<file path="src/rtl/edge_irq_scheduler.sv">
// Sticky falling-edge capture with round-robin service of pending lines, one event at a time.
// Edge to evt_valid_o takes 2 cycles; evt_id_o holds while evt_ready_i is low, and at least 2 cycles per event.
module edge_irq_scheduler #(
  parameter int WIDTH = 32,
  parameter int IDW   = 5
) (
  input  logic             clk,
  input  logic             reset_n,
  input  logic [WIDTH-1:0] data_i,
  input  logic [WIDTH-1:0] mask_i,
  input  logic [WIDTH-1:0] clr_i,
  output logic             evt_valid_o,
  output logic [IDW-1:0]   evt_id_o,
  input  logic             evt_ready_i,
  output logic [WIDTH-1:0] pending_o,
  output logic [WIDTH-1:0] overrun_o,
  output logic             busy_o
);

  typedef enum logic {IDLE = 1'b0, PRESENT = 1'b1} state_t;

  state_t           state, state_nxt;
  logic [WIDTH-1:0] data_q, pending, overrun;
  logic [WIDTH-1:0] edge_det, eligible, ack_mask, pending_nxt, overrun_nxt;
  logic [IDW-1:0]   rr_ptr, id_q, winner;
  logic             found, hs;

  assign edge_det = data_q & ~data_i;
  assign eligible = pending & ~mask_i;
  assign hs       = (state == PRESENT) && evt_ready_i;
  assign ack_mask = hs ? (WIDTH'(1) << id_q) : '0;

  // A new edge always wins over any clear landing in the same cycle.
  assign pending_nxt = edge_det | (pending & ~(clr_i | ack_mask));
  assign overrun_nxt = (edge_det & pending) | (overrun & ~clr_i);

  // First eligible line at or above rr_ptr, wrapping at WIDTH-1.
  always_comb begin
    found  = 1'b0;
    winner = '0;
    for (int i = 0; i < WIDTH; i++) begin
      int             k;
      logic [IDW-1:0] kidx;
      k = int'(rr_ptr) + i;
      if (k >= WIDTH) k = k - WIDTH;
      kidx = IDW'(k);
      if (!found && eligible[kidx]) begin
        found  = 1'b1;
        winner = kidx;
      end
    end
  end

  always_ff @(posedge clk or negedge reset_n) begin
    if (!reset_n) state <= IDLE;
    else          state <= state_nxt;
  end

  always_comb begin
    state_nxt = state;
    case (state)
      IDLE:    if (found) state_nxt = PRESENT;
      PRESENT: if (evt_ready_i) state_nxt = IDLE;
      default: state_nxt = IDLE;
    endcase
  end

  always_comb begin
    evt_valid_o = (state == PRESENT);
    busy_o      = (state == PRESENT);
    evt_id_o    = id_q;
  end

  always_ff @(posedge clk or negedge reset_n) begin
    if (!reset_n) begin
      data_q  <= '0;
      pending <= '0;
      overrun <= '0;
      rr_ptr  <= '0;
      id_q    <= '0;
    end else begin
      data_q  <= data_i;
      pending <= pending_nxt;
      overrun <= overrun_nxt;
      if (state == IDLE && found) id_q <= winner;
      if (hs) rr_ptr <= (id_q == IDW'(WIDTH - 1)) ? '0 : id_q + IDW'(1);
    end
  end

  assign pending_o = pending;
  assign overrun_o = overrun;

endmodule
</file>
<file path="config.mk">
export PLATFORM = ihp-sg13g2
export DESIGN_NAME = edge_irq_scheduler
export DESIGN_NICKNAME = d
export VERILOG_FILES = /design/src/rtl/edge_irq_scheduler.sv
export SDC_FILE = /design/constraint.sdc
export NUM_CORES = 1
export LEC_CHECK = 0
export BUFFER_PORTS_ARGS = -buffer_cell sg13g2_buf_2
export CAP_MARGIN = 15
export CORE_UTILIZATION = 61
export CTS_BUF_LIST = sg13g2_buf_2
export DETAILED_ROUTE_END_ITERATION = 12
export GPL_ROUTABILITY_DRIVEN = 0
export GPL_TIMING_DRIVEN = 0
export PLACE_DENSITY = 0.85
export SLEW_MARGIN = 10
export SYNTH_ARGS = -nofsm -noshare
export SYNTH_HDL_FRONTEND = slang
export SYNTH_SLANG_ARGS = --single-unit
</file>
<file path="constraint.sdc">
create_clock -name clk -period 3.2 [get_ports clk]
set_clock_uncertainty 0.15 [all_clocks]
set_input_delay 0.32 -clock clk [delete_from_list [all_inputs] [get_ports clk]]
set_output_delay 0.32 -clock clk [all_outputs]
set_load 0.01 [all_outputs]
</file>
==> impl_metrics.py, run 1 <==
metrics = {
    "finish": {
        "n_antenna_cell": 0,
        "layout.cells.non_filler": 1685,
        "final_util": 0.7863,
        "syn_to_final_growth_pct": 24.81,
        "layout.cells.most_common_list": "buf_2 (239), o21ai_1 (178), buf_1 (128)",
        "fin_nets": 1781,
        "drive_gt1_frac": 0.2006,
        "design_area_um2": 23310,
        "final_common_cell": "buf_2",
    },
    "detailed_routing": {
        "wl_per_cell_um": 40.17,
        "drcViolationCount": 0,
        "vias": 13550,
        "ant_nets": 0,
        "drt_iter0_drc": 1857,
        "via_per_inst": 8.043,
        "wl_um": 67690,
        "drt_first_pass_iters": 7,
    },
    "yosys": {
        "synth_ff_type": "dfrbpq_1",
        "yosysTopAreaCell": "dfrbpq_1",
        "synthesis.instances": 1271,
        "synth_compound_area_frac": 0.1718,
        "avgSynthCellArea_um2": 14.69,
        "ys_types": 37,
        "synth_area_leaders": "dfrbpq_1 (28%), mux4_1 (14%), o21ai_1 (8.6%)",
        "synth-seq-cells": 107,
        "synth_fp_nets": 1370,
        "synth-xor-area-share": 0.02410,
        "synth_area_um2": 18670,
        "yosysWarnings": 1,
        "synth.yosys.seq_area_share": 0.2807,
        "synth_top_cell_area_share": 0.2807,
        "synth_comb_area_leader": "simple AND/OR/NAND/NOR gates",
        "synthSimpleGateAreaFrac": 0.2450,
        "synthMuxAreaShare": 0.2018,
    },
    "floorplanning": {
        "nWellTaps": 0,
        "start_util": 0.6301,
        "die_w_um": 210.0,
        "core_um2": 29640,
        "rows": 45,
        "io_pins": 170,
        "dieHeight_um": 210.0,
        "die_area_um2": 44090,
    },
    "timing": {
        "finalSetupViolCount": 2,
        "post-route-min-period_ns": 3.239,
        "fin_crit_sh": 1.012,
        "hold_viol": 0,
        "setup_ws_ns": -0.03944,
        "fmax_mhz": 308.7,
        "drv_fanout": 1,
        "grt_setup_unrepaired": "yes",
        "relSlewSlack": 0.7980,
        "worst_pin_slew_ns": 0.5065,
        "tns_ns": -0.05569,
        "slew_viol_final": 0,
    },
    "worst_setup_path": {
        "crit_required_ns": 3.28,
        "endpoint_kind": "flop",
        "cp.arrival_ns": 3.32,
        "path_common_cell": "buf_8",
        "worstPathCellList": "buf_8, buf_8, buf_8, buf_8, buf_8, buf_8, buf_8, mux4_1, a22oi_1, nand3_1, a221oi_1, buf_2, nand4_1, buf_2, nor4_2, buf_2, buf_1, nand3_1, o21ai_1, nor3_2, a22oi_1",
        "critPathLaunchType": "flop",
        "path_max_fanout": 8,
        "crit_type": "flop to flop",
        "crit_slowest_cell": "mux4_1",
        "slowest_delay_ns": 0.27,
    },
    "placed_design": {
        "post-place-cells": 1514,
        "placed_cell_area_um2": 20740,
        "place_worst_setup_slack_ns": -1.109,
        "portBuffers": 169,
        "dp_hpwl_um": 48250,
    },
    "grt": {
        "grt_overflow": 0,
        "grt_pass1_wl_um": 93440,
        "grtUsageTotal": 0.1878,
        "grt_pass1_vias": 12060,
        "grt_antenna_before_repair": 0,
        "grt_max_degree": 17,
    },
    "clocking": {
        "htreeDepth": 4,
        "clk_pin_slew_worst_paths_ns": 0.09,
        "worstSkewPairLatency_ns": 0.37,
        "cts_buffer_depth": 2,
        "cts.sinks": 107,
        "root_buffer": "buf_2",
        "tritoncts": "built",
        "numCtsBuffers": 17,
    },
    "outcome": {
        "outcome": "complete, but fails checks",
        "violations": "fanout limit, setup timing",
    },
    "pwr": {
        "p_per_area_nw_per_um2": 486.5,
        "ir_worst_vdd_mv": 10.25,
        "power_leakage_uw": 0.6000,
    },
    "flow_run": {
        "drv_cap": 0,
    },
    "worst_hold_path": {
        "hp-class": "flop to flop",
    },
}
==> cell families (layout without fill, tap and decap cells) <==
family | Yosys count | after routing
AOI/OAI and AO/OA | 322 | 322
and+or+nand+nor | 501 | 501
xor gates and xnor gates | 31 | 31
DFF | 107 | 107
buffers and inverters | 176 | 590
muxes | 134 | 134
==> area by class of cell <==
class,count,area (um2)
Clock inverter,5,27.22
Clock buffer,17,154.2
Sequential cell,107,5247
Timing Repair Buffer,397,4260
Fill cell,1125,6332
Multi-Input combinational cell,988,12130
Buffer,80,974.3
Inverter,91,515.3
==> sequential cells by signal (all words and copies together) (netlist names) <==
register   flops
evt_id_o       5
rr_ptr         5
data_q        32
pending_o     32
busy_o         1
overrun_o     32
==> cells in the mapped netlist, drive strengths merged, types with 6 or more instances <==
cell and instances:
buf 85, nor3 27, a22oi 60, nand3 44, nand2 90, nor4 14
and2 17, nor2b 78, or2 12, nor2 85, inv 91, mux2 67
a221oi 22, or4 6, nand2b 55, mux4 67, xnor2 29, nand3b 37
o21ai 178, a21o 15, nand4 12, or3 7, a21oi 47, dfrbpq 107
and4 7, and3 10
==> through the flow <==
| step | power, uW | hold WS, ns |
|---|---|---|
| floorplan | 7448 | 0.1204 |
| global placement | 9193 | 0.1239 |
| detailed placement | 9554 | 0.1308 |
| CTS | 10330 | 0.1493 |
| global route | 11650 | 0.1736 |
| finish | 11340 | 0.1546 |
==> worst paths after layout <==
check / to / slack, ns / start / depth (start not counted)
max: evt_id_o[2] / -0.04 / rr_ptr[0] / 21
min: overrun_o[20] / 0.15 / overrun_o[20] / 2
max reg2reg: evt_id_o[2] / -0.04 / rr_ptr[0] / 21
min reg2reg: overrun_o[20] / 0.15 / overrun_o[20] / 2
max in group asynchronous: data_q[0] / 2.03 / reset_n / 5
min in group asynchronous: pending_o[21] / 0.33 / reset_n / 3
==> power by group <==
| part | total (uW) | switching [uW] | internal, uW |
|---|---|---|---|
| clock | 416 | 306 | 110 |
| combinational | 8840 | 4960 | 3880 |
| sequential | 2080 | 102 | 1980 |
==> what timing repair did <==
action	in CTS	in global routing
hold buffers	65	0
setup endpoints to repair	6	6
setup buffers	52	37
gates resized for setup	81	65
hold endpoints to repair	97	0
pin swaps	19	25
==> worst max-delay path, delay by kind of cell, from the launching register on <==
kind / cells / cell delay (ns)
buf+inv: 11 / 1.18
mux: 1 / 0.27
simple gates: 5 / 0.75
compound gates: 4 / 0.55
flops: 1 / 0.21
==> routing by layer <==
layer   track usage  part of all wire  wire [um]
Metal2       0.4442              0.39      26630
Metal3       0.2817              0.40      27100
Metal4      0.04201              0.18      12510
Metal5     0.005259             0.021       1450
(Power assumes the default switching activity.)
==> run 2: changes to the inputs <==
--- a/config.mk
+++ b/config.mk
@@ -12,6 +12,7 @@
 export DETAILED_ROUTE_END_ITERATION = 12
 export GPL_ROUTABILITY_DRIVEN = 0
 export GPL_TIMING_DRIVEN = 0
+export MAX_ROUTING_LAYER = Metal4
 export PLACE_DENSITY = 0.85
 export SLEW_MARGIN = 10
 export SYNTH_ARGS = -nofsm -noshare
==> impl_metrics.py, run 2 (same netlist as run 1, synthesis figures left out) <==
metrics = {
    "worst_setup_path": {
        "startpoint": "rr_ptr[3]",
        "crit_type": "flop to flop",
        "critPathLaunchType": "flop",
        "endpoint_kind": "flop",
        "r2r_start": "rr_ptr[3]",
        "crit_required_ns": 3.28,
        "crit_slowest_cell": "nor4_2",
        "cp.arrival_ns": 3.46,
        "path_common_cell": "buf_2",
        "worstPathCellList": "buf_2, buf_4, buf_2, buf_4, buf_2, buf_4, buf_2, buf_8, nor2_1, o21ai_1, a21oi_1, o21ai_1, and3_1, o21ai_1, nand4_1, buf_2, nor4_2, buf_2, a22oi_1, mux2_1, and4_1, a22oi_1",
        "slowest_delay_ns": 0.27,
        "path_max_fanout": 8,
    },
    "detailed_routing": {
        "vias": 13690,
        "ant_nets": 0,
        "metal3_length_um": 28740,
        "drt_iter0_drc": 2253,
        "via_per_inst": 8.128,
        "drt_first_pass_iters": 7,
        "wl_per_cell_um": 40.43,
        "wl_um": 68080,
        "drt-metal2-wl_um": 26810,
        "dr.max_layer_used": "Metal4",
        "metal4_wirelength_um": 12530,
        "drcViolationCount": 0,
    },
    "worst_hold_path": {
        "hp-class": "flop to flop",
        "hp-start": "overrun_o[20]",
    },
    "pwr": {
        "pwr-share-clk": 0.036,
        "p_per_area_nw_per_um2": 489.2,
        "ir_worst_vdd_mv": 7.201,
        "seq_power_share": 0.182,
        "p_int_uw": 5968,
        "power_leakage_uw": 0.5983,
        "p_sw_frac": 0.4767,
        "combPwrFrac": 0.781,
        "p_switching_uw": 5437,
    },
    "timing": {
        "slew_viol_final": 0,
        "fin_crit_sh": 1.057,
        "setup_ws_ns": -0.1827,
        "finalSetupViolCount": 5,
        "drv_fanout": 1,
        "worst_pin_slew_ns": 0.4836,
        "relSlewSlack": 0.8071,
        "tns_ns": -0.7627,
        "fmax_mhz": 295.6,
        "hold_viol": 0,
        "post-route-min-period_ns": 3.383,
    },
    "finish": {
        "final_common_cell": "buf_2",
        "n_antenna_cell": 0,
        "drive_gt1_frac": 0.2001,
        "layout.cells.non_filler": 1684,
        "layout.cells.most_common_list": "buf_2 (239), o21ai_1 (178), buf_1 (129)",
        "syn_to_final_growth_pct": 24.86,
        "fin_nets": 1780,
    },
    "floorplanning": {
        "nWellTaps": 0,
        "dieHeight_um": 210.0,
        "die_area_um2": 44090,
        "die_w_um": 210.0,
        "rows": 45,
        "io_pins": 170,
        "start_util": 0.6301,
        "core_um2": 29640,
    },
    "outcome": {
        "outcome": "complete, but fails checks",
        "violations": "fanout limit, setup timing",
    },
    "grt": {
        "grtUsageTotal": 0.2617,
        "grt_pass1_vias": 12150,
        "grt_max_degree": 17,
        "grt_overflow": 0,
        "grt_antenna_before_repair": 0,
        "grt_pass1_wl_um": 94440,
    },
    "placed_design": {
        "post-place-cells": 1514,
        "portBuffers": 169,
        "dp_hpwl_um": 48250,
    },
    "clocking": {
        "worstSkewPairLatency_ns": 0.38,
        "cts_buffer_depth": 2,
        "clk_pin_slew_worst_paths_ns": 0.08,
        "root_buffer": "buf_2",
        "cts.sinks": 107,
        "htreeDepth": 4,
        "tritoncts": "built",
        "numCtsBuffers": 17,
    },
    "flow_run": {
        "drv_cap": 0,
    },
}
run 2: repair_timing:
action,4_1_cts,5_1_grt
hold buffers,65,0
endpoints found under the setup margin,6,6
setup buffers,52,35
resized for setup,81,66
hold endpoints to repair,97,0
pin swaps,19,26
cloned,0,0
run 2: cell type report:
cell class	count	area (um2)
Buffer	81	981.6
Clock buffer	17	154.2
Clock inverter	5	27.22
Fill cell	1131	6321
Inverter	91	515.3
Multi-Input combinational cell	988	12130
Sequential cell	107	5247
Timing Repair Buffer	395	4262
run 2: power by group through the flow:
stage | clock network, uW | registers (uW) | logic, uW
2_1_floorplan | 0 | 2100 | 5350
6_report | 416 | 2080 | 8910
3_3_place_gp | 0 | 2100 | 7090
5_1_grt | 450 | 2080 | 9140
3_5_place_dp | 0 | 2100 | 7450
4_1_cts | 397 | 2070 | 7870
run 2: metrics by stage:
stage                     power, uW  hold WS, ns  utilization  setup WS [ns]  area (um2)
final                         11410       0.1532       0.7867        -0.1827       23320
after global routing          11680       0.1736       0.7867        -0.2041       23320
after CTS                     10330       0.1493       0.7657       0.002928       22690
after detailed placement       9554       0.1308       0.6999         -1.109       20740
after global placement         9193       0.1239       0.6818       -0.08553       20210
after floorplan                7448       0.1204            -         0.5995       18670
run 2: worst paths after layout:
check,depth (start not counted),slack [ns],to
worst min-delay path,2,0.15,overrun_o[20]
worst max-delay path,22,-0.18,evt_id_o[2]
min in group asynchronous,3,0.38,pending_o[21]
worst min register to register,2,0.15,overrun_o[20]
max in group asynchronous,5,2.01,data_q[8]
worst max register to register,22,-0.18,evt_id_o[2]
run 2: worst max-delay path: cells and delay by family, from the launching register on:
family	cells	cell delay [ns]
compound gates	6	0.82
buf+inv	10	1.13
flops	1	0.19
mux	1	0.14
simple gates	5	0.78
run 2: metal layers:
metal / vias up / global-route usage
Metal1: 5563 / -
Metal2: 6351 / 0.4547
Metal3: 1774 / 0.2888
Metal4: 0 / 0.03373
Metal5: - / -
==> run 3: changes to the inputs <==
--- a/config.mk
+++ b/config.mk
@@ -7,13 +7,13 @@
 export LEC_CHECK = 0
 export BUFFER_PORTS_ARGS = -buffer_cell sg13g2_buf_2
 export CAP_MARGIN = 15
-export CORE_UTILIZATION = 61
+export CORE_UTILIZATION = 49
 export CTS_BUF_LIST = sg13g2_buf_2
 export DETAILED_ROUTE_END_ITERATION = 12
 export GPL_ROUTABILITY_DRIVEN = 0
 export GPL_TIMING_DRIVEN = 0
 export MAX_ROUTING_LAYER = Metal4
-export PLACE_DENSITY = 0.85
+export PLACE_DENSITY = 0.7
 export SLEW_MARGIN = 10
 export SYNTH_ARGS = -nofsm -noshare
 export SYNTH_HDL_FRONTEND = slang
==> impl_metrics.py, run 3 (same netlist as run 1, synthesis figures left out) <==
metrics = {
    "outcome": {
        "outcome": "complete, but fails checks",
        "violations": "fanout limit",
    },
    "clocking": {
        "cts_buffer_depth": 2,
        "numCtsBuffers": 17,
        "root_buffer": "buf_2",
        "clk_pin_slew_worst_paths_ns": 0.09,
        "tritoncts": "built",
        "worstSkewPairLatency_ns": 0.36,
        "cts.sinks": 107,
        "htreeDepth": 4,
    },
    "finish": {
        "final_common_cell": "buf_2",
        "drive_gt1_frac": 0.2007,
        "fin_nets": 1785,
        "layout.cells.most_common_list": "buf_2 (239), o21ai_1 (178), buf_1 (130)",
        "regArea_um2": 5247,
        "n_antenna_cell": 0,
        "layout.cells.non_filler": 1689,
        "syn_to_final_growth_pct": 25.48,
        "multiInputGateArea_um2": 12120,
        "design_area_um2": 23430,
        "fillers": 1974,
    },
    "pwr": {
        "power_leakage_uw": 1.044,
        "p_per_area_nw_per_um2": 484.9,
        "ir_worst_vdd_mv": 9.955,
    },
    "floorplanning": {
        "nWellTaps": 0,
        "core_um2": 37570,
        "io_pins": 170,
        "dieHeight_um": 230.2,
        "die_area_um2": 53000,
        "start_util": 0.4971,
        "die_w_um": 230.2,
        "rows": 51,
    },
    "detailed_routing": {
        "metal4_wirelength_um": 8426,
        "drt-metal2-wl_um": 27260,
        "ant_nets": 0,
        "drcViolationCount": 0,
        "via_per_inst": 7.394,
        "wl_per_cell_um": 37.72,
        "drt_iter0_drc": 1459,
        "metal3_length_um": 28030,
        "wl_um": 63710,
        "drt_first_pass_iters": 5,
        "vias": 12490,
    },
    "timing": {
        "finalSetupViolCount": 0,
        "fin_crit_sh": 0.9781,
        "post-route-min-period_ns": 3.130,
        "worst_pin_slew_ns": 0.5112,
        "drv_fanout": 1,
        "relSlewSlack": 0.7961,
        "setup_ws_ns": 0.06992,
        "hold_viol": 0,
        "slew_viol_final": 0,
        "fmax_mhz": 319.5,
    },
    "worst_setup_path": {
        "path_max_fanout": 8,
        "reg2reg_slack_ns": 0.07,
        "critPathLaunchType": "flop",
        "endpoint_kind": "flop",
        "crit_type": "flop to flop",
        "cp.arrival_ns": 3.21,
        "slowest_delay_ns": 0.28,
        "worstPathCellList": "buf_1, inv_1, buf_1, buf_2, buf_1, buf_1, nor3_1, nor4_1, a221oi_1, o21ai_1, buf_2, or3_1, nor4_2, buf_2, buf_8, nand2b_1, nand4_1, nor3_1, a22oi_1",
        "crit_slowest_cell": "buf_1",
        "path_common_cell": "buf_1",
        "crit_required_ns": 3.28,
    },
    "grt": {
        "grt_antenna_before_repair": 0,
        "grtUsageTotal": 0.2159,
        "grt_overflow": 0,
        "grt_max_degree": 17,
        "grt_pass1_wl_um": 92530,
        "grt_pass1_vias": 11890,
    },
    "placed_design": {
        "portBuffers": 169,
        "dp_hpwl_um": 50340,
        "post-place-cells": 1514,
        "place_worst_setup_slack_ns": -1.247,
        "placed_cell_area_um2": 20740,
    },
    "worst_hold_path": {
        "hp-class": "flop to flop",
    },
    "flow_run": {
        "drv_cap": 0,
    },
}
run 3: cell types whose count changed in the layout (fill, tap and decap cells not counted), sizes merged:
cell | previous run | this run
buf | 428 | 433
run 3: path summary, 6_finish.rpt:
kind                            start             to  depth (start not counted)
hold reg to reg            data_q[29]  overrun_o[29]                          2
min in group asynchronous     reset_n    evt_id_o[1]                          2
hold / removal             data_q[29]  overrun_o[29]                          2
setup reg to reg            rr_ptr[4]    evt_id_o[3]                         19
setup / recovery            rr_ptr[4]    evt_id_o[3]                         19
max in group asynchronous     reset_n     data_q[27]                          5
run 3: metrics by stage:
stage | TNS (ns) | power (uW) | hold slack, ns | util
after floorplan | 0 | 7448 | 0.1204 | -
after detailed placement | -6.993 | 9667 | 0.1304 | 0.5522
after CTS | 0 | 10520 | 0.1467 | 0.6043
final | 0 | 11360 | 0.1498 | 0.6237
after global routing | -0.05036 | 11800 | 0.1652 | 0.6237
after global placement | -0.8155 | 9360 | 0.1240 | 0.5379
run 3: what timing repair did:
item | CTS | global route
setup endpoints to repair | 6 | 6
setup buffers | 44 | 49
endpoints found under the hold margin | 97 | 0
pin swaps | 26 | 40
hold buffers | 65 | 0
gates resized for setup | 95 | 64
run 3: layout make-up:
type / instances / area share
multi-input cells: 988 / 0.5174
flip-flops and latches: 107 / 0.2239
repair buffers: 400 / 0.1867
plain buffers: 81 / 0.04220
inverters: 91 / 0.02199
clock buffers: 17 / 0.006582
clock inverters: 5 / 0.001162
run 3: power by group:
group,internal [uW],switching [uW]
clock network,109,293
registers,1980,88.7
logic,3980,4910
total,6070,5300
run 3: worst max-delay path: cells and delay by family (launching register included):
family	cells	cell delay [ns]
buffers and inverters	9	1.26
flip-flops	1	0.22
AND/OR/NAND/NOR	7	0.96
AO/OA/AOI/OAI	3	0.41
run 3: per-layer routing:
metal / part of all wire / vias to the layer above / GRT usage
Metal1: - / 5573 / -
Metal2: 0.43 / 5845 / 0.3669
Metal3: 0.44 / 1070 / 0.2481
Metal4: 0.13 / 0 / 0.02411
Metal5: 0 / - / -
